Note: the PDK is modified. The flow below ran on IHP SG13G2 with a modified .lib file, in which the cells' delays, pin capacitances and power were randomly rescaled. The results are therefore not those of the original IHP SG13G2. The other PDK files (.lef, .gds, wire RC) are unchanged.

<file path="config.mk">
export PLATFORM = ihp-sg13g2
export DESIGN_NAME = mem_access_unit
export DESIGN_NICKNAME = d
export VERILOG_FILES = /design/src/rtl/mem_pkg.sv /design/src/rtl/mem_load_extend.sv /design/src/rtl/mem_access_unit.sv
export SDC_FILE = /design/constraint.sdc
export NUM_CORES = 1
export LEC_CHECK = 0
export BUFFER_PORTS_ARGS = -buffer_cell sg13g2_buf_2
export CAP_MARGIN = 20
export CELL_PAD_IN_SITES_DETAIL_PLACEMENT = 1
export CELL_PAD_IN_SITES_GLOBAL_PLACEMENT = 1
export CORE_UTILIZATION = 44
export DETAILED_ROUTE_END_ITERATION = 12
export LIB_FILES = /design/modified/sg13g2_stdcell_typ_1p20V_25C.lib
export PLACE_DENSITY_LB_ADDON = 0.05
export SETUP_SLACK_MARGIN = 0.5
export SLEW_MARGIN = 30
export SYNTH_ARGS = -nofsm -noshare
export SYNTH_HDL_FRONTEND = slang
export SYNTH_HIERARCHICAL = 1
export SYNTH_SLANG_ARGS = --single-unit
</file>
<file path="constraint.sdc">
create_clock -name clock -period 3.6 [get_ports clock]
set_input_delay 0.72 -clock clock [delete_from_list [all_inputs] [get_ports clock]]
set_output_delay 0.72 -clock clock [all_outputs]
set_load 0.01 [all_outputs]
</file>
<file path="src/rtl/mem_pkg.sv">
// Shared definitions for the memory-stage load/store unit.
//   - RV32I load/store funct3 encodings
//   - data-memory access-size codes
//   - FSM state type
//   - default data-memory window
package mem_pkg;

  localparam logic [31:0] MEM_BASE_DEFAULT  = 32'h0100_0000;
  localparam int unsigned MEM_DEPTH_DEFAULT = 1048576;

  localparam logic [2:0] F3_LB  = 3'd0;
  localparam logic [2:0] F3_LH  = 3'd1;
  localparam logic [2:0] F3_LW  = 3'd2;
  localparam logic [2:0] F3_LBU = 3'd4;
  localparam logic [2:0] F3_LHU = 3'd5;
  localparam logic [2:0] F3_SB  = 3'd0;
  localparam logic [2:0] F3_SH  = 3'd1;
  localparam logic [2:0] F3_SW  = 3'd2;

  localparam logic [1:0] ACC_BYTE = 2'b00;
  localparam logic [1:0] ACC_HALF = 2'b01;
  localparam logic [1:0] ACC_WORD = 2'b10;

  typedef enum logic {IDLE, SPLIT} state_e;

  // Byte count of an access from funct3[1:0].
  function automatic logic [2:0] acc_bytes(input logic [1:0] f3_lo);
    case (f3_lo)
      2'd0:    return 3'd1;
      2'd1:    return 3'd2;
      default: return 3'd4;
    endcase
  endfunction

  function automatic logic [1:0] acc_size(input logic [1:0] f3_lo);
    case (f3_lo)
      2'd0:    return ACC_BYTE;
      2'd1:    return ACC_HALF;
      default: return ACC_WORD;
    endcase
  endfunction

endpackage

</file>
<file path="src/rtl/mem_load_extend.sv">
// Load-data extender (combinational).
//   funct3_i : load funct3 (LB/LH/LW/LBU/LHU)
//   raw_i    : raw little-endian load data, right-aligned
//   data_o   : sign- or zero-extended 32-bit result
module mem_load_extend
  import mem_pkg::*;
(
  input  logic [2:0]  funct3_i,
  input  logic [31:0] raw_i,
  output logic [31:0] data_o
);

  always_comb begin
    data_o = raw_i;
    case (funct3_i)
      F3_LB:   data_o = {{24{raw_i[7]}}, raw_i[7:0]};
      F3_LH:   data_o = {{16{raw_i[15]}}, raw_i[15:0]};
      F3_LBU:  data_o = {24'h0, raw_i[7:0]};
      F3_LHU:  data_o = {16'h0, raw_i[15:0]};
      default: data_o = raw_i;
    endcase
  end

endmodule

</file>
<file path="src/rtl/mem_access_unit.sv">
// Memory-stage load/store unit.
// Accepts one load/store per handshake (req_*), drives the byte-addressed data memory (mem_*),
// splits misaligned accesses into one byte access per cycle while holding stall, and registers
// the retired result onto the MEM/WB boundary (wb_*).
//   clock/reset : rising-edge clock, asynchronous active-high reset
//   req_*       : request from EX/MEM; req_ready is high only in IDLE
//   mem_*       : data-memory address/data/write-enable/size; mem_data_out is a combinational read
//   stall       : freezes IF/ID/EX during a split access
//   wb_*        : one-cycle retire pulse with load result or fault flag
module mem_access_unit
  import mem_pkg::*;
#(
  parameter logic [31:0] MEM_BASE  = MEM_BASE_DEFAULT,
  parameter int unsigned MEM_DEPTH = MEM_DEPTH_DEFAULT
) (
  input  logic        clock,
  input  logic        reset,
  input  logic        req_valid,
  output logic        req_ready,
  input  logic        req_load,
  input  logic        req_store,
  input  logic [2:0]  req_funct3,
  input  logic [31:0] req_addr,
  input  logic [31:0] req_wdata,
  input  logic [4:0]  req_rd,
  output logic [31:0] mem_address,
  output logic [31:0] mem_data_in,
  output logic        mem_read_write,
  output logic [1:0]  mem_access_size,
  input  logic [31:0] mem_data_out,
  output logic        stall,
  output logic        wb_valid,
  output logic        wb_we,
  output logic [4:0]  wb_rd,
  output logic [31:0] wb_data,
  output logic        wb_fault
);

  localparam logic [32:0] MemLimit = 33'(MEM_BASE) + 33'(MEM_DEPTH);

  state_e      state_q;
  logic [31:0] addr_q, wdata_q, buf_q, buf_d;
  logic [2:0]  funct3_q;
  logic        store_q;
  logic [4:0]  rd_q;
  logic [1:0]  k_q;

  logic [2:0]  n_bytes;
  logic [32:0] end_addr;
  logic        illegal_f3, fault, misaligned, accept, split_last;
  logic [2:0]  ext_funct3;
  logic [31:0] ext_raw, ext_data;

  assign n_bytes    = acc_bytes(req_funct3[1:0]);
  assign end_addr   = {1'b0, req_addr} + 33'(n_bytes);
  assign illegal_f3 = req_load ? (req_funct3 == 3'd3 || req_funct3 >= 3'd6)
                               : (req_funct3 >= 3'd3);
  // Range check is done 33 bits wide so an access running past 2^32 cannot wrap into range.
  assign fault      = (req_load == req_store) || illegal_f3 || (req_addr < MEM_BASE) ||
                      (end_addr > MemLimit);
  assign misaligned = (n_bytes == 3'd2 && req_addr[0]) || (n_bytes == 3'd4 && |req_addr[1:0]);
  assign accept     = req_valid && (state_q == IDLE);
  assign split_last = (k_q == ((funct3_q[1:0] == 2'd1) ? 2'd1 : 2'd3));

  assign req_ready  = (state_q == IDLE);
  assign stall      = (state_q == SPLIT);

  // Buffer with the byte arriving this cycle merged in; the final byte's edge retires this value.
  always_comb begin
    buf_d = buf_q;
    buf_d[{k_q, 3'b000} +: 8] = mem_data_out[7:0];
  end

  assign ext_funct3 = (state_q == SPLIT) ? funct3_q : req_funct3;
  assign ext_raw    = (state_q == SPLIT) ? buf_d : mem_data_out;

  mem_load_extend u_extend (
    .funct3_i (ext_funct3),
    .raw_i    (ext_raw),
    .data_o   (ext_data)
  );

  always_comb begin
    mem_address     = MEM_BASE;
    mem_data_in     = 32'h0;
    mem_read_write  = 1'b0;
    mem_access_size = ACC_WORD;
    if (state_q == SPLIT) begin
      mem_address     = addr_q + 32'(k_q);
      mem_access_size = ACC_BYTE;
      mem_read_write  = store_q;
      mem_data_in     = {24'h0, wdata_q[{k_q, 3'b000} +: 8]};
    end else if (accept && !fault) begin
      mem_address    = req_addr;
      mem_read_write = req_store;
      if (misaligned) begin
        // Byte 0 of a split access goes out straight from the live request.
        mem_access_size = ACC_BYTE;
        mem_data_in     = {24'h0, req_wdata[7:0]};
      end else begin
        mem_access_size = acc_size(req_funct3[1:0]);
        mem_data_in     = req_wdata;
      end
    end
  end

  always_ff @(posedge clock or posedge reset) begin
    if (reset) begin
      state_q  <= IDLE;
      addr_q   <= '0;
      wdata_q  <= '0;
      buf_q    <= '0;
      funct3_q <= '0;
      store_q  <= 1'b0;
      rd_q     <= '0;
      k_q      <= '0;
      wb_valid <= 1'b0;
      wb_we    <= 1'b0;
      wb_rd    <= '0;
      wb_data  <= '0;
      wb_fault <= 1'b0;
    end else begin
      wb_valid <= 1'b0;
      wb_we    <= 1'b0;
      wb_fault <= 1'b0;
      case (state_q)
        IDLE: begin
          if (accept) begin
            if (fault) begin
              wb_valid <= 1'b1;
              wb_fault <= 1'b1;
              wb_rd    <= '0;
              wb_data  <= '0;
            end else if (misaligned) begin
              state_q  <= SPLIT;
              addr_q   <= req_addr;
              wdata_q  <= req_wdata;
              funct3_q <= req_funct3;
              store_q  <= req_store;
              rd_q     <= req_rd;
              k_q      <= 2'd1;
              buf_q    <= {24'h0, mem_data_out[7:0]};
            end else begin
              wb_valid <= 1'b1;
              wb_we    <= req_load;
              wb_rd    <= req_load ? req_rd : 5'd0;
              wb_data  <= req_load ? ext_data : 32'h0;
            end
          end
        end
        SPLIT: begin
          buf_q <= buf_d;
          if (split_last) begin
            state_q  <= IDLE;
            wb_valid <= 1'b1;
            wb_we    <= !store_q;
            wb_rd    <= store_q ? 5'd0 : rd_q;
            wb_data  <= store_q ? 32'h0 : ext_data;
          end else begin
            k_q <= k_q + 2'd1;
          end
        end
      endcase
    end
  end

endmodule

</file>
<file path="ihp-sg13g2_excerpts/config.mk">
# Excerpt of ihp-sg13g2/config.mk
# The design's config.mk overrides what is set with ?=.
export DONT_USE_CELLS += \
sg13g2_lgcp_1 \
sg13g2_sighold \
sg13g2_slgcp_1 \
sg13g2_dfrbp_2
export IO_PLACER_V ?= Metal2
export IO_PLACER_H ?= Metal3
export CORE_MARGIN ?= 17.5
export PLACE_DENSITY ?= 0.65
export MIN_ROUTING_LAYER    ?= Metal2
export MAX_ROUTING_LAYER    ?= Metal5
</file>
<file path="ihp-sg13g2_excerpts/tech.lef">
# Excerpt of ihp-sg13g2/lef/sg13g2_tech.lef
LAYER Metal1
  TYPE ROUTING ;
  DIRECTION HORIZONTAL ;
  PITCH 0.42 ;
  WIDTH 0.16 ;
END Metal1
LAYER Metal2
  TYPE ROUTING ;
  DIRECTION VERTICAL ;
  PITCH 0.48 ;
  WIDTH 0.20 ;
END Metal2
LAYER Metal3
  TYPE ROUTING ;
  DIRECTION HORIZONTAL ;
  PITCH 0.42 ;
  WIDTH 0.20 ;
END Metal3
LAYER Metal4
  TYPE ROUTING ;
  DIRECTION VERTICAL ;
  PITCH 0.48 ;
  WIDTH 0.20 ;
END Metal4
LAYER Metal5
  TYPE ROUTING ;
  DIRECTION HORIZONTAL ;
  PITCH 0.42 ;
  WIDTH 0.20 ;
END Metal5
# Excerpt of ihp-sg13g2/lef/sg13g2_stdcell.lef
SITE CoreSite
  CLASS CORE ;
  SIZE 0.48 BY 3.78 ;
END CoreSite
</file>
<file path="ihp-sg13g2_excerpts/setRC.tcl">
# Excerpt of ihp-sg13g2/setRC.tcl
# kohm/um and pF/um, for estimates until the routed wires are extracted.
set_layer_rc -layer Metal2 -resistance 2.53519E-03 -capacitance 1.69121E-04
set_layer_rc -layer Metal3 -resistance 1.54329E-03 -capacitance 1.82832E-04
set_layer_rc -layer Metal4 -resistance 6.31424E-04 -capacitance 1.66454E-04
set_layer_rc -layer Metal5 -resistance 6.84051E-04 -capacitance 8.57431E-05
set_wire_rc -signal -resistance 2.07259E-03 -capacitance 1.73072E-04
set_wire_rc -clock -resistance 2.48603E-03 -capacitance 1.44812E-04
</file>
<file path="ihp-sg13g2_excerpts/modified/cells.lib">
/* modified .lib: these are not the original PDK's values */
/* An excerpt, not the whole library; the values are the modified ones that the flow read. It holds,
   for a selection of cell families, the type with the most total area after synthesis (run 1). Some
   cells of the worst setup path after layout (run 1) are included. Delay tables are given for some
   arcs of that path, cut to the rows and columns near its slews and loads. Further tables are
   examples, with their first few index points only. Other cells, attributes and tables are omitted.
   */
/* /design/modified/sg13g2_stdcell_typ_1p20V_25C.lib (modified) */
library (sg13g2_stdcell_typ_1p20V_25C) {
  delay_model : table_lookup;
  capacitive_load_unit (1,pf);
  leakage_power_unit : "1pW";
  time_unit : "1ns";
  voltage_unit : "1V";
  nom_voltage : 1.2;
  power_lut_template (POWER_7x7ds1) {
    variable_1 : input_transition_time;
    variable_2 : total_output_net_capacitance;
  }
  lu_table_template (TIMING_DELAY_7x7ds1) {
    variable_1 : input_net_transition;
    variable_2 : total_output_net_capacitance;
  }
  power_lut_template (passive_POWER_7x1ds1) {
    variable_1 : input_transition_time;
  }
  cell (sg13g2_a21o_1) {
    area : 12.7008;
    cell_leakage_power : 156.713;
    pin (X) {
      direction : "output";
      function : "((A1*A2)+B1)";
      max_capacitance : 0.3;
      timing () {
        related_pin : "A1";
        timing_sense : positive_unate;
        timing_type : combinational;
        cell_rise (TIMING_DELAY_7x7ds1) {
          index_1 ("0.0186, 0.0966");
          index_2 ("0.001, 0.0234, 0.039");
          values ( \
            "0.0694611, 0.130256, 0.168107", \
            "0.100313, 0.161215, 0.199048" \
          );
        }
      }
    }
    pin (A1) {
      direction : "input";
      capacitance : 0.00217406;
    }
    pin (A2) {
      direction : "input";
      capacitance : 0.00224587;
    }
    pin (B1) {
      direction : "input";
      capacitance : 0.0021053;
    }
  }
  cell (sg13g2_and2_1) {
    area : 9.072;
    cell_leakage_power : 141.738;
    pin (X) {
      direction : "output";
      function : "(A*B)";
      max_capacitance : 0.3;
      timing () {
        related_pin : "A";
        timing_sense : positive_unate;
        timing_type : combinational;
        cell_fall (TIMING_DELAY_7x7ds1) {
          index_1 ("0.0966, 0.174");
          index_2 ("0.001, 0.0234, 0.039");
          values ( \
            "0.0854406, 0.139887, 0.173198", \
            "0.10531, 0.161279, 0.194787" \
          );
        }
      }
    }
    pin (A) {
      direction : "input";
      capacitance : 0.00195777;
    }
    pin (B) {
      direction : "input";
      capacitance : 0.00195281;
    }
  }
  cell (sg13g2_buf_1) {
    area : 7.2576;
    cell_leakage_power : 83.8409;
    pin (X) {
      direction : "output";
      function : "A";
      max_capacitance : 0.3;
    }
    pin (A) {
      direction : "input";
      capacitance : 0.00194652;
    }
  }
  cell (sg13g2_buf_2) {
    area : 9.072;
    pin (X) {
      direction : "output";
      function : "A";
      max_capacitance : 0.6;
      timing () {
        related_pin : "A";
        timing_sense : positive_unate;
        timing_type : combinational;
        cell_rise (TIMING_DELAY_7x7ds1) {
          index_1 ("0.0186, 0.0966");
          index_2 ("0.001, 0.0468, 0.078");
          values ( \
            "0.0555076, 0.12494, 0.168267", \
            "0.0925733, 0.163076, 0.206356" \
          );
        }
      }
    }
    pin (A) {
      direction : "input";
      capacitance : 0.00225256;
    }
  }
  cell (sg13g2_dfrbpq_1) {
    area : 48.9888;
    cell_leakage_power : 377.782;
    pin (Q) {
      direction : "output";
      function : "IQ";
      max_capacitance : 0.3;
      timing () {
        related_pin : "CLK";
        timing_sense : non_unate;
        timing_type : rising_edge;
        cell_rise (TIMING_DELAY_7x7ds1) {
          index_1 ("0.0186, 0.0966, 0.174");
          index_2 ("0.001, 0.0234, 0.039");
          values ( \
            "0.186011, 0.263652, 0.315198", \
            "0.230721, 0.309045, 0.360729", \
            "0.261267, 0.339448, 0.391118" \
          );
        }
      }
    }
    pin (CLK) {
      direction : "input";
      capacitance : 0.00268659;
      internal_power () {
        rise_power (passive_POWER_7x1ds1) {
          index_1 ("0.0186, 0.0966");
          values ( \
            "0.00916884, 0.00884821" \
          );
        }
      }
    }
    pin (D) {
      direction : "input";
      capacitance : 0.00137703;
    }
    pin (RESET_B) {
      direction : "input";
      capacitance : 0.00493406;
    }
    ff (IQ,IQN) {
      clear : "RESET_B'";
      clocked_on : "CLK";
      next_state : "D";
    }
  }
  cell (sg13g2_inv_1) {
    area : 5.4432;
    cell_leakage_power : 68.0435;
    pin (Y) {
      direction : "output";
      function : "!(A)";
      max_capacitance : 0.3;
      timing () {
        related_pin : "A";
        timing_sense : negative_unate;
        timing_type : combinational;
        cell_rise (TIMING_DELAY_7x7ds1) {
          index_1 ("0.0186, 0.0966");
          index_2 ("0.001, 0.0234");
          values ( \
            "0.0172743, 0.0713134", \
            "0.0334601, 0.106998" \
          );
        }
      }
    }
    pin (A) {
      direction : "input";
      capacitance : 0.00252336;
    }
  }
  cell (sg13g2_mux2_1) {
    area : 18.144;
    cell_leakage_power : 187.218;
    pin (X) {
      direction : "output";
      function : "(!S*A0)+(S*A1)";
      max_capacitance : 0.3;
      timing () {
        related_pin : "A0";
        timing_sense : positive_unate;
        timing_type : combinational;
        cell_rise (TIMING_DELAY_7x7ds1) {
          index_1 ("0.0186, 0.0966");
          index_2 ("0.001, 0.0234");
          values ( \
            "0.0552114, 0.104564", \
            "0.0800298, 0.129615" \
          );
        }
      }
      internal_power () {
        related_pin : "S";
        rise_power (POWER_7x7ds1) {
          index_1 ("0.0186, 0.0966");
          index_2 ("0.001, 0.0234, 0.039");
          values ( \
            "0.00735218, 0.00766047, 0.00768274", \
            "0.0072782, 0.00757085, 0.00761816" \
          );
        }
      }
    }
    pin (A0) {
      direction : "input";
      capacitance : 0.00216883;
    }
    pin (A1) {
      direction : "input";
      capacitance : 0.00225;
    }
    pin (S) {
      direction : "input";
      capacitance : 0.00393924;
    }
  }
  cell (sg13g2_nand2_1) {
    area : 7.2576;
    cell_leakage_power : 60.9342;
    pin (Y) {
      direction : "output";
      function : "!(A*B)";
      max_capacitance : 0.3;
    }
    pin (A) {
      direction : "input";
      capacitance : 0.00277049;
    }
    pin (B) {
      direction : "input";
      capacitance : 0.002859;
    }
  }
  cell (sg13g2_nand4_1) {
    area : 10.8864;
    pin (Y) {
      direction : "output";
      function : "!(A*B*C*D)";
      max_capacitance : 0.3;
      timing () {
        related_pin : "C";
        timing_sense : negative_unate;
        timing_type : combinational;
        cell_fall (TIMING_DELAY_7x7ds1) {
          index_1 ("0.0186, 0.0966");
          index_2 ("0.001, 0.0234, 0.039");
          values ( \
            "0.0823573, 0.267399, 0.394806", \
            "0.109034, 0.298586, 0.426427" \
          );
        }
      }
    }
    pin (A) {
      direction : "input";
      capacitance : 0.00275619;
    }
    pin (B) {
      direction : "input";
      capacitance : 0.00288993;
    }
    pin (C) {
      direction : "input";
      capacitance : 0.00290791;
    }
    pin (D) {
      direction : "input";
      capacitance : 0.00287937;
    }
  }
  cell (sg13g2_nor2_1) {
    area : 7.2576;
    cell_leakage_power : 122.727;
    pin (Y) {
      direction : "output";
      function : "!(A+B)";
      max_capacitance : 0.3;
    }
    pin (A) {
      direction : "input";
      capacitance : 0.00258458;
    }
    pin (B) {
      direction : "input";
      capacitance : 0.0024812;
    }
  }
  cell (sg13g2_nor4_2) {
    area : 21.7728;
    pin (Y) {
      direction : "output";
      function : "!(A+B+C+D)";
      max_capacitance : 0.6;
      timing () {
        related_pin : "B";
        timing_sense : negative_unate;
        timing_type : combinational;
        cell_rise (TIMING_DELAY_7x7ds1) {
          index_1 ("0.0966, 0.174, 0.3294");
          index_2 ("0.001, 0.0468");
          values ( \
            "0.106735, 0.330405", \
            "0.12011, 0.347605", \
            "0.138538, 0.38022" \
          );
        }
      }
    }
    pin (A) {
      direction : "input";
      capacitance : 0.00489505;
    }
    pin (B) {
      direction : "input";
      capacitance : 0.00485959;
    }
    pin (C) {
      direction : "input";
      capacitance : 0.00482125;
    }
    pin (D) {
      direction : "input";
      capacitance : 0.00470387;
    }
  }
  cell (sg13g2_o21ai_1) {
    area : 9.072;
    cell_leakage_power : 106.378;
    pin (Y) {
      direction : "output";
      function : "!((A1+A2)*B1)";
      max_capacitance : 0.3;
      timing () {
        related_pin : "A1";
        timing_sense : negative_unate;
        timing_type : combinational;
        cell_rise (TIMING_DELAY_7x7ds1) {
          index_1 ("0.0186, 0.0966");
          index_2 ("0.001, 0.0234");
          values ( \
            "0.0481259, 0.161011", \
            "0.0686508, 0.184343" \
          );
        }
      }
      internal_power () {
        related_pin : "B1";
        rise_power (POWER_7x7ds1) {
          index_1 ("0.0186, 0.0966, 0.174");
          index_2 ("0.001, 0.0234");
          values ( \
            "0.00236481, 0.00308194", \
            "0.00215065, 0.00275236", \
            "0.0023577, 0.00255036" \
          );
        }
      }
    }
    pin (A1) {
      direction : "input";
      capacitance : 0.0030344;
    }
    pin (A2) {
      direction : "input";
      capacitance : 0.00300654;
    }
    pin (B1) {
      direction : "input";
      capacitance : 0.00288867;
    }
  }
  cell (sg13g2_or2_1) {
    area : 9.072;
    cell_leakage_power : 135.576;
    pin (X) {
      direction : "output";
      function : "(A+B)";
      max_capacitance : 0.3;
      timing () {
        related_pin : "A";
        timing_sense : positive_unate;
        timing_type : combinational;
        cell_rise (TIMING_DELAY_7x7ds1) {
          index_1 ("0.0186, 0.0966");
          index_2 ("0.001, 0.0234, 0.039");
          values ( \
            "0.0653854, 0.141916, 0.192298", \
            "0.108495, 0.185632, 0.236076" \
          );
        }
      }
    }
    pin (A) {
      direction : "input";
      capacitance : 0.0021725;
    }
    pin (B) {
      direction : "input";
      capacitance : 0.00202147;
    }
  }
  cell (sg13g2_xor2_1) {
    area : 14.5152;
    cell_leakage_power : 262.44;
    pin (X) {
      direction : "output";
      function : "(A^B)";
      max_capacitance : 0.3;
      timing () {
        related_pin : "A";
        timing_sense : non_unate;
        timing_type : combinational;
        cell_rise (TIMING_DELAY_7x7ds1) {
          index_1 ("0.0186, 0.0966");
          index_2 ("0.001, 0.0234");
          values ( \
            "0.0575517, 0.186854", \
            "0.0855928, 0.219292" \
          );
        }
      }
    }
    pin (A) {
      direction : "input";
      capacitance : 0.00649216;
    }
    pin (B) {
      direction : "input";
      capacitance : 0.00580324;
    }
  }
}
</file>
# results with the modified .lib
* The excerpt's cells in the synthesized netlist (run 1)
** Cells by type
- dfrbpq_1 :: count 148, area 7250.3 um^2
- mux2_1 :: count 130, area 2358.7 um^2
- o21ai_1 :: count 130, area 1179.4 um^2
- nand2_1 :: count 76, area 551.6 um^2
- nand4_1 :: count 48, area 522.5 um^2
- and2_1 :: count 49, area 444.5 um^2
- buf_1 :: count 55, area 399.2 um^2
- inv_1 :: count 66, area 359.3 um^2
- a21o_1 :: count 22, area 279.4 um^2
- nor2_1 :: count 33, area 239.5 um^2
- xor2_1 :: count 16, area 232.2 um^2
- buf_2 :: count 22, area 199.6 um^2
- or2_1 :: count 4, area 36.3 um^2
- nor4_2 :: count 1, area 21.8 um^2
- types not in the excerpt (16) :: count 150, area 2034.9 um^2
- total :: count 950, area 16109.2 um^2

* Slew, load and delay along the final worst setup path (run 1)
With extracted wires. A load is pins plus wire; the timer also models wire resistance, so a delay can differ from the table's value at that load.
** Start of the path
- Path kind :: in2out
- Arrival at the input port :: 0.7200 ns
** Arcs
- buf_2 :: arc A to X, edges rise to rise, input wire delay 0.0000 ns, input transition 0.0000 ns, fanout 4, load 0.0232 pF, cell delay 0.0800 ns
- nand4_1 :: arc D to Y, edges rise to fall, input wire delay 0.0005 ns, input transition 0.0558 ns, fanout 2, load 0.0106 pF, cell delay 0.1787 ns
- nor3_2 :: arc C to Y, edges fall to rise, input wire delay 0.0001 ns, input transition 0.1539 ns, fanout 1, load 0.0027 pF, cell delay 0.0718 ns
- or2_1 :: arc A to X, edges rise to rise, input wire delay 0.0000 ns, input transition 0.0610 ns, fanout 1, load 0.0048 pF, cell delay 0.1020 ns
- nand4_1 :: arc C to Y, edges rise to fall, input wire delay 0.0000 ns, input transition 0.0358 ns, fanout 3, load 0.0112 pF, cell delay 0.1731 ns
- and2_1 :: arc A to X, edges fall to fall, input wire delay 0.0001 ns, input transition 0.1614 ns, fanout 8, load 0.0380 pF, cell delay 0.1889 ns
- nor4_2 :: arc B to Y, edges fall to rise, input wire delay 0.0002 ns, input transition 0.1177 ns, fanout 1, load 0.0052 pF, cell delay 0.1310 ns
- buf_2 :: arc A to X, edges rise to rise, input wire delay 0.0001 ns, input transition 0.0886 ns, fanout 7, load 0.0432 pF, cell delay 0.1520 ns
- buf_1 :: arc A to X, edges rise to rise, input wire delay 0.0024 ns, input transition 0.0964 ns, fanout 1, load 0.0063 pF, cell delay 0.0974 ns
- buf_1 :: arc A to X, edges rise to rise, input wire delay 0.0001 ns, input transition 0.0366 ns, fanout 6, load 0.0181 pF, cell delay 0.1063 ns
- and2_1 :: arc B to X, edges rise to rise, input wire delay 0.0001 ns, input transition 0.0804 ns, fanout 1, load 0.0036 pF, cell delay 0.0982 ns
- buf_2 :: arc A to X, edges rise to rise, input wire delay 0.0000 ns, input transition 0.0279 ns, fanout 1, load 0.0147 pF, cell delay 0.0807 ns
** At the end point
- Data arrival time :: 2.1839 ns
- Required time :: 2.8800 ns
- Setup slack :: 0.6961 ns

# results with the modified .lib
==> results.json, run 1 <==
{
  "grtUsagemetal3": 0.170,
  "metal2_usage": 0.261,
  "drive_gt1_frac": 0.222,
  "clock_latency_ps": 350,
  "clk_path_buf_depth": 3,
  "ant_nets": 0,
  "start_kind": "input port",
  "irDropWorstVdd_mv": 3.18,
  "grt_pass1_wl_um": 61900,
  "synth.largest_area_cell": "dfrbpq_1",
  "die-area_um2": 51200,
  "routed_via_density": 6.18,
  "synthTopCellsByArea": "dfrbpq_1 45%, mux2_1 15%, o21ai_1 7.3%, nand2_1 3.4%, nand4_1 3.2%",
  "antenna_found_initial": 0,
  "ys_types": 30,
  "final_util": 0.538,
  "cts-buffers-inserted": 49,
  "grt-busiest-layer": "Metal2",
  "ff2ff_setup_slack_ps": 1650,
  "grt_max_degree": 17,
  "drc_errors": 0,
  "status": "complete, but fails checks",
  "critPathMaxFanout": 8,
  "wire_per_inst_um": 32.8,
  "wl_um": 40800,
  "tritoncts": "built",
  "hold_viol_final": 0,
  "min_path_type": "reg -> reg",
  "synth.most_common_cell": "dfrbpq_1",
  "arrival_ps": 2180,
  "setup_tns_ps": 0,
  "setup_viol": 0,
  "fin_nets": 1341,
  "core_um2": 36100,
  "num_rows": 50,
  "fmax_ghz": 0.344,
  "worst_slew_pin_slew_ps": 455,
  "rsz0062_at_grt": "false",
  "grt_pass1_vias": 8539,
  "area_growth_pct": 20.6,
  "start_util": 0.446,
  "drt_pre_antenna_iters": 4,
  "cts_sinks": 148,
  "io_buffer_count": 217,
  "globalplace.congestion": 0.575,
  "synth_seq_cells": 148,
  "crit_type": "in -> out",
  "htree_num_levels": 5,
  "die_x_um": 226,
  "yosysWarnings": 4,
  "finalCriticalPeriod_ps": 2900,
  "drv_fanout": 1,
  "endpoint_kind": "output port",
  "grtUsageTotal": 0.106,
  "fin_skew_ps": 7.18,
  "fin_hold_ws_ps": 311,
  "power_uw": 3710,
  "power_density_nw_per_um2": 191,
  "via_count": 7674,
  "ys_top_cells_by_count": "148 x dfrbpq_1, 130 x mux2_1, 130 x o21ai_1",
  "num-fill-cells": 2406,
  "clkTransAtPathRegs_ps": 30,
  "multi_input_area_um2": 7450,
  "ys.flop_type": "dfrbpq_1",
  "grtUsagemetal4": 0.00102,
  "ys_seq_area_frac": 0.450,
  "taps": 0,
  "overflow": 0,
  "yosys.area.top_type_share": 0.450,
  "slew_headroom": 0.818,
  "hold_buffers": 0,
  "dieHeight_um": 226,
  "post-route-period-util": 0.807,
  "leakagePower_uw": 1.13,
  "maxCapViolations": 0,
  "maxSlewViolCount": 0,
  "dpl.hpwl_um": 32500,
  "violations": "fanout limit",
  "regArea_um2": 7250,
  "io_pins": 218,
  "synth_area_um2": 16100,
  "syn_area_per_cell_um2": 17.0,
  "drtIter0Drc": 393,
  "n_antenna_cell": 0,
  "critical_path_required_ps": 2880,
  "syn-instance-count": 950,
  "root_buffer": "buf_8",
  "synthesis.nets": 1059
}
==> sequential cells by signal, indices dropped and copies added, names as in the netlist <==
register  cells
wdata_q      32
rd_q          5
store_q       1
k_q           2
buf_q        32
wb_fault      1
wb_data      32
addr_q       32
wb_valid      1
wb_we         1
wb_rd         5
funct3_q      3
stall         1
==> cells by family (layout without fill, tap and decap cells) <==
logic type | count (synthesis) | in the layout | synth area share
DFF | 148 | 148 | 0.450
muxes | 138 | 138 | 0.165
xor gates and xnor gates | 30 | 30 | 0.0270
and+or+nand+nor | 288 | 288 | 0.160
AOI/OAI and AO/OA | 181 | 181 | 0.110
buffers and inverters | 165 | 457 | 0.0877
==> worst max-delay path, stage by stage <==
cell,delay (ps)
buf_2,80
nand4_1,180
nor3_2,70
or2_1,100
nand4_1,170
and2_1,190
nor4_2,130
buf_2,150
buf_1,100
buf_1,110
and2_1,100
buf_2,80
==> repair_timing <==
item                       4_1_cts  5_1_grt
resized for setup                0        2
setup buffers                    0        3
setup endpoints to repair        0       40
==> placed cells by master (no fill, tap or decap), types with 8 or more instances in the layout <==
master | netlist | routed
buf_8 | 15 | 33
nor3_1 | 8 | 8
buf_2 | 22 | 222
xnor2_1 | 14 | 14
nand2_1 | 76 | 76
mux4_1 | 8 | 8
inv_1 | 66 | 78
mux2_1 | 130 | 130
xor2_1 | 16 | 16
and2_1 | 49 | 49
a22oi_1 | 22 | 22
a21o_1 | 22 | 22
o21ai_1 | 130 | 130
nor2_1 | 33 | 33
dfrbpq_1 | 148 | 148
nand3_1 | 29 | 29
buf_16 | 0 | 16
nor2b_1 | 16 | 16
nand4_1 | 48 | 48
buf_1 | 55 | 108
==> routing by layer <==
layer / up-vias / wire [um]
Metal1: 3966 / -
Metal2: 3623 / 21300
Metal3: 85 / 18400
Metal4: 0 / 1080
Metal5: - / 0
==> cell type report <==
class / count / share of cell area
clock buffers: 49 / 0.0774
clock inverters: 12 / 0.00336
inverters: 66 / 0.0185
multi-input cells: 637 / 0.383
flip-flops and latches: 148 / 0.373
repair buffers: 330 / 0.144
==> path summary, 6_finish.rpt <==
path	from	depth (start not counted)	end
worst max-delay path	req_addr[8]	12	mem_data_in[9]
worst min register to register	buf_q[22]	2	buf_q[22]
min in group asynchronous	reset	2	wb_we
worst max register to register	k_q[1]	11	wb_data[23]
max in group asynchronous	reset	5	k_q[0]
worst min-delay path	buf_q[22]	2	buf_q[22]
==> where the power goes <==
| part | internal, uW | switching (uW) |
|---|---|---|
| clock network | 1150 | 549 |
| logic | 68.3 | 95.4 |
| registers | 1850 | 1.30 |
| total | 3070 | 645 |
==> through the flow <==
step | cells | setup WS (ps) | cell area, um^2
after floorplan | 950 | 501 | 16100
after global placement | 1178 | 605 | 17800
after detailed placement | 1178 | 562 | 17800
after CTS | 1239 | 559 | 19400
after global routing | 1242 | 531 | 19400
final | 1242 | 696 | 19400
Power figures use the tool's default switching activity.
==> run 2: changes to the inputs <==
==> constraint.sdc (replaced) <==
create_clock -name clock -period 2.8 [get_ports clock]
set_input_delay 0.56 -clock clock [delete_from_list [all_inputs] [get_ports clock]]
set_output_delay 0.56 -clock clock [all_outputs]
set_load 0.01 [all_outputs]
# results with the modified .lib
==> run 2 against run 1 <==
The flow still finishes with violations (fanout limit). Die area did not move. Clock power rose by 29%. Count of clock-buffer cells in the layout did not move. Sequential cell count did not move. Routed wire length rose by 3.6%. Critical path depth did not move. Worst setup slack got worse by 270 ps. Worst hold slack improved by 1.5 ps.
==> results.json, run 2 (synthesized netlist as in run 1, its figures left out) <==
{
  "io_buffer_count": 217,
  "grtUsageTotal": 0.108,
  "core_um2": 36100,
  "drtIter0Drc": 401,
  "drive_gt1_frac": 0.251,
  "clk_path_buf_depth": 3,
  "cts_sinks": 148,
  "setup_viol": 0,
  "wire_per_inst_um": 32.7,
  "htree_num_levels": 5,
  "post-route-period-util": 0.847,
  "rsz0062_at_grt": "true",
  "fin_nets": 1390,
  "multi_input_area_um2": 7530,
  "finalCriticalPeriod_ps": 2370,
  "root_buffer": "buf_8",
  "metal2_length_um": 23100,
  "status": "complete, but fails checks",
  "min_to": "addr_q[31]",
  "overflow": 0,
  "cts-buffers-inserted": 49,
  "start_kind": "input port",
  "min_path_type": "reg -> reg",
  "fmax_ghz": 0.421,
  "drc_errors": 0,
  "n_antenna_cell": 0,
  "timing.rr.start": "stall",
  "fin_skew_ps": 8.16,
  "die_x_um": 226,
  "worst_slew_pin_slew_ps": 380,
  "metal3_length_um": 18500,
  "violations": "fanout limit",
  "ant_nets": 0,
  "min_path_cells": 1,
  "ff2ff_path_depth": 8,
  "wl_um": 42200,
  "drv_fanout": 1,
  "routed_via_density": 6.10,
  "antenna_found_initial": 0,
  "io_pins": 218,
  "rr_endpoint": "wb_data[2]",
  "critical_path_required_ps": 2240,
  "maxCapViolations": 0,
  "maxSlewViolCount": 0,
  "regArea_um2": 7270,
  "start_util": 0.446,
  "grt_pass1_vias": 8652,
  "power_density_nw_per_um2": 236,
  "dpl.hpwl_um": 32600,
  "globalplace.congestion": 0.575,
  "final_cell_mix": "220 x buf_2, 138 x buf_1, 136 x dfrbpq_1",
  "area_growth_pct": 26.0,
  "irDropWorstVdd_mv": 5.58,
  "taps": 0,
  "ff2ff_setup_slack_ps": 1030,
  "hold_buffers": 0,
  "wl_metal4_um": 621,
  "hold_viol_final": 0,
  "arrival_ps": 1810,
  "worstHoldStart": "addr_q[31]",
  "endpoint_kind": "output port",
  "die-area_um2": 51200,
  "highest_layer": "Metal4",
  "leakagePower_uw": 1.07,
  "setup_tns_ps": 0,
  "num-fill-cells": 2384,
  "drt_pre_antenna_iters": 4,
  "dieHeight_um": 226,
  "slew_headroom": 0.849,
  "grt_max_degree": 17,
  "num_rows": 50,
  "clock_latency_ps": 350,
  "critPathMaxFanout": 8,
  "via_count": 7881,
  "crit_type": "in -> out",
  "tritoncts": "built",
  "final_common_cell": "buf_2",
  "clkTransAtPathRegs_ps": 20,
  "grt_pass1_wl_um": 63200,
  "fin_hold_ws_ps": 313
}
## run 2: metrics by stage
step	setup slack (ps)	total power, uW	instances	utilization	cell area [um^2]
global placement	271	2610	1183	0.495	17900
floorplan	692	2510	950	-	16100
finish	427	4800	1291	0.562	20300
CTS	504	4810	1279	0.551	19900
global route	335	4940	1291	0.562	20300
detailed placement	233	2610	1183	0.495	17900
## run 2: how the worst max path moves through the flow
stage / start / endpoint / slack (ps) / cells after the start
finish: req_addr[3] / mem_address[5] / 430 / 12
global route: req_addr[17] / mem_address[5] / 340 / 11
CTS: req_addr[9] / mem_address[3] / 500 / 11
detailed placement: req_addr[24] / mem_address[9] / 230 / 11
global placement: req_addr[24] / mem_address[3] / 270 / 10
floorplan: req_addr[8] / mem_data_in[11] / 690 / 9
## run 2: worst max-delay path, cell delays in order
cell and delay, ps:
buf_16 50, nand4_1 170, nor3_2 90, or2_1 100, nand4_1 130, buf_2 120
a21oi_2 90, buf_8 100, buf_4 100, nand3_1 120, o21ai_1 60, buf_2 110
## run 2: area by class of cell
cell class	instances	area share
multi-input combinational	637	0.371
sequential	148	0.358
timing repair buffer	379	0.176
clock buffer	49	0.0741
inverter	66	0.0178
clock inverter	12	0.00322
## run 2: report_power, final
part / internal, uW / switching (uW) / total [uW]
clock network: 1480 / 713 / 2190
logic: 96.7 / 127 / 224
registers: 2380 / 1.63 / 2380
## run 2: routing by layer
layer,global-route usage,vias up
Metal5,0,-
Metal4,0,0
Metal3,0.171,109
Metal2,0.270,3702
Metal1,-,4070
## run 2: repair_timing
item / CTS / global route
setup endpoints to repair: 67 / 86
gates resized for setup: 37 / 37
pin swaps: 22 / 47
gates cloned: 0 / 0
setup buffers: 35 / 12
==> run 3: changes to the inputs <==
--- a/config.mk
+++ b/config.mk
@@ -5,11 +5,12 @@
 export SDC_FILE = /design/constraint.sdc
 export NUM_CORES = 1
 export LEC_CHECK = 0
+export ABC_AREA = 1
 export BUFFER_PORTS_ARGS = -buffer_cell sg13g2_buf_2
 export CAP_MARGIN = 20
 export CELL_PAD_IN_SITES_DETAIL_PLACEMENT = 1
 export CELL_PAD_IN_SITES_GLOBAL_PLACEMENT = 1
-export CORE_UTILIZATION = 44
+export CORE_UTILIZATION = 42
 export DETAILED_ROUTE_END_ITERATION = 12
 export LIB_FILES = /design/modified/sg13g2_stdcell_typ_1p20V_25C.lib
 export PLACE_DENSITY_LB_ADDON = 0.05
==> constraint.sdc (replaced) <==
create_clock -name clock -period 2.2 [get_ports clock]
set_input_delay 0.44 -clock clock [delete_from_list [all_inputs] [get_ports clock]]
set_output_delay 0.44 -clock clock [all_outputs]
set_load 0.01 [all_outputs]
# results with the modified .lib
==> run 3 against run 2 <==
The flow finishes with violations (fanout limit, setup timing). First-iteration DRC count up 33%. Combinational power rose by 130%. Sequential power up 26%.
==> results.json, run 3 <==
{
  "start_kind": "register",
  "io_buffer_count": 217,
  "rr_endpoint": "wb_data[16]",
  "cts_sinks": 148,
  "fin_nets": 1677,
  "dp_slack_ps": -109,
  "clock_latency_ps": 350,
  "ys_types": 30,
  "area_growth_pct": 44.6,
  "wire_per_inst_um": 28.2,
  "setup_viol": 66,
  "maxCapViolations": 0,
  "grt_max_degree": 17,
  "drive_gt1_frac": 0.341,
  "instances_no_fill": 1578,
  "syn_area_per_cell_um2": 14.2,
  "via_count": 8958,
  "die_x_um": 227,
  "globalplace.congestion": 0.557,
  "hold_buffers": 0,
  "synth_xor_area_frac": 0.00188,
  "core_um2": 36200,
  "clk_path_buf_depth": 3,
  "leakagePower_uw": 0.898,
  "maxSlewViolCount": 0,
  "synth_comb_area_leader": "compound AO/OA/AOI/OAI gates",
  "ys_top_cells_by_count": "173 x inv_1, 166 x o21ai_1, 148 x dfrbpq_1",
  "ys.flop_type": "dfrbpq_1",
  "synthesis.nets": 1197,
  "antenna_found_initial": 0,
  "root_buffer": "buf_8",
  "design_area_um2": 22300,
  "fmax_ghz": 0.361,
  "post-route-period-util": 1.26,
  "yosysWarnings": 4,
  "worst_slew_pin_slew_ps": 360,
  "io_pins": 218,
  "drv_fanout": 1,
  "die-area_um2": 51400,
  "clkTransAtPathRegs_ps": 30,
  "tritoncts": "built",
  "num-fill-cells": 2496,
  "violations": "fanout limit, setup timing",
  "placed_area_um2": 18400,
  "synth.most_common_cell": "inv_1",
  "crit_end": "mem_address[12]",
  "synth_seq_cells": 148,
  "grt_pass1_wl_um": 65000,
  "drtIter0Drc": 532,
  "ff2ff_path_depth": 14,
  "dieHeight_um": 227,
  "synth.largest_area_cell": "dfrbpq_1",
  "ff2ff_setup_slack_ps": 530,
  "drt_pre_antenna_iters": 4,
  "min_path_type": "in -> reg",
  "synth_mux_area_frac": 0.0411,
  "synthTopCellsByArea": "dfrbpq_1 47%, o21ai_1 9.7%, inv_1 6.1%, a21oi_1 5.3%, nor2_1 5.0%",
  "layout_setup_ws_ps": -573,
  "wl_um": 44400,
  "routed_via_density": 5.68,
  "status": "complete, but fails checks",
  "ant_nets": 0,
  "ys_seq_area_frac": 0.469,
  "cts-buffers-inserted": 49,
  "hold_viol_final": 0,
  "grt_pass1_vias": 9501,
  "irDropWorstVdd_mv": 5.60,
  "arrival_ps": 2330,
  "drc_errors": 0,
  "synth_area_um2": 15500,
  "synth_compound_area_frac": 0.197,
  "slew_headroom": 0.857,
  "critPathMaxFanout": 3,
  "num_rows": 50,
  "power_density_nw_per_um2": 282,
  "grtUsageTotal": 0.108,
  "finalCriticalPeriod_ps": 2770,
  "dpl.hpwl_um": 33400,
  "timing.rr.start": "k_q[0]",
  "final_common_cell": "buf_2",
  "placed_cells": 1419,
  "crit_type": "reg -> out",
  "final_cell_mix": "266 x buf_2, 190 x buf_1, 167 x inv_1",
  "yosys.area.top_type_share": 0.469,
  "htree_num_levels": 5,
  "n_antenna_cell": 0,
  "critical_path_required_ps": 1760,
  "overflow": 0,
  "timing.critical_path.from": "k_q[0]",
  "syn-instance-count": 1088,
  "rsz0062_at_grt": "true",
  "synthSimpleGateAreaFrac": 0.179,
  "taps": 0,
  "fin_skew_ps": 13.7,
  "start_util": 0.427,
  "endpoint_kind": "output port"
}
==> run 3: cell count changes after synthesis, sizes merged, moves of 43 or more <==
cell	delta
and2	-49
mux2	-95
a21oi	+84
nand4	-43
inv	+109
nor2	+76
==> run 3: per-stage QoR <==
stage	total power, uW	hold WS [ps]	utilization	TNS, ps
floorplan	3270	282	-	0
global placement	3440	294	0.510	-2810
detailed placement	3450	299	0.510	-4180
CTS	6260	241	0.580	-7380
global route	6520	220	0.617	-22710
finish	6310	266	0.617	-12810
==> run 3: repair_timing <==
item | CTS | global route
hold endpoints to repair | 0 | 0
pin swaps | 31 | 18
resized for setup | 75 | 174
setup buffers | 68 | 30
endpoints found under the setup margin | 163 | 190
==> run 3: layer usage <==
layer / wire [um] / global-route usage / up-vias
Metal5: 17 / 0 / -
Metal4: 1250 / 0.00212 / 2
Metal3: 18500 / 0.169 / 174
Metal2: 24600 / 0.274 / 4087
Metal1: - / - / 4695
==> run 3: worst max-delay path, cell delays in order (launching register included) <==
cell	delay, ps
dfrbpq_2	230
nand2_2	60
o21ai_1	100
buf_1	100
nand3_1	140
nor4_2	170
buf_1	100
buf_1	70
nand2_2	60
nor4_2	120
nand2_2	110
buf_1	90
buf_1	70
buf_1	70
buf_1	70
buf_1	60
buf_1	60
buf_1	60
nand2_2	30
nand3_1	100
o21ai_1	50
buf_2	100
==> run 3: cell families (layout without fill, tap and decap cells) <==
family / count (synthesis) / count (layout)
buf+inv: 255 / 745
mux: 35 / 35
flops: 148 / 148
simple gates: 329 / 329
xor+xnor: 2 / 2
compound gates: 319 / 319
==> run 3: power breakdown <==
part | switching [uW] | internal, uW | total (uW)
combinational | 284 | 232 | 517
sequential | 27.9 | 2980 | 3010
clock | 899 | 1880 | 2780
==> run 3: worst min-delay path by stage <==
stage                          start  cells after the start          to  slack [ps]
after floorplan           addr_q[26]                      2  addr_q[26]         280
after global placement      buf_q[4]                      2    buf_q[4]         290
after detailed placement    buf_q[6]                      2    buf_q[6]         300
after CTS                  req_rd[0]                      2     rd_q[0]         240
after global routing       req_rd[0]                      2     rd_q[0]         220
final                      req_rd[3]                      2     rd_q[3]         270
==> run 3: final cells by class <==
class,count,area (um^2),area share
Clock buffer,49,1500,0.0673
Clock inverter,12,65.3,0.00292
Sequential cell,148,7260,0.325
Inverter,175,1030,0.0460
Timing Repair Buffer,509,5310,0.237
Multi-Input combinational cell,685,7190,0.322
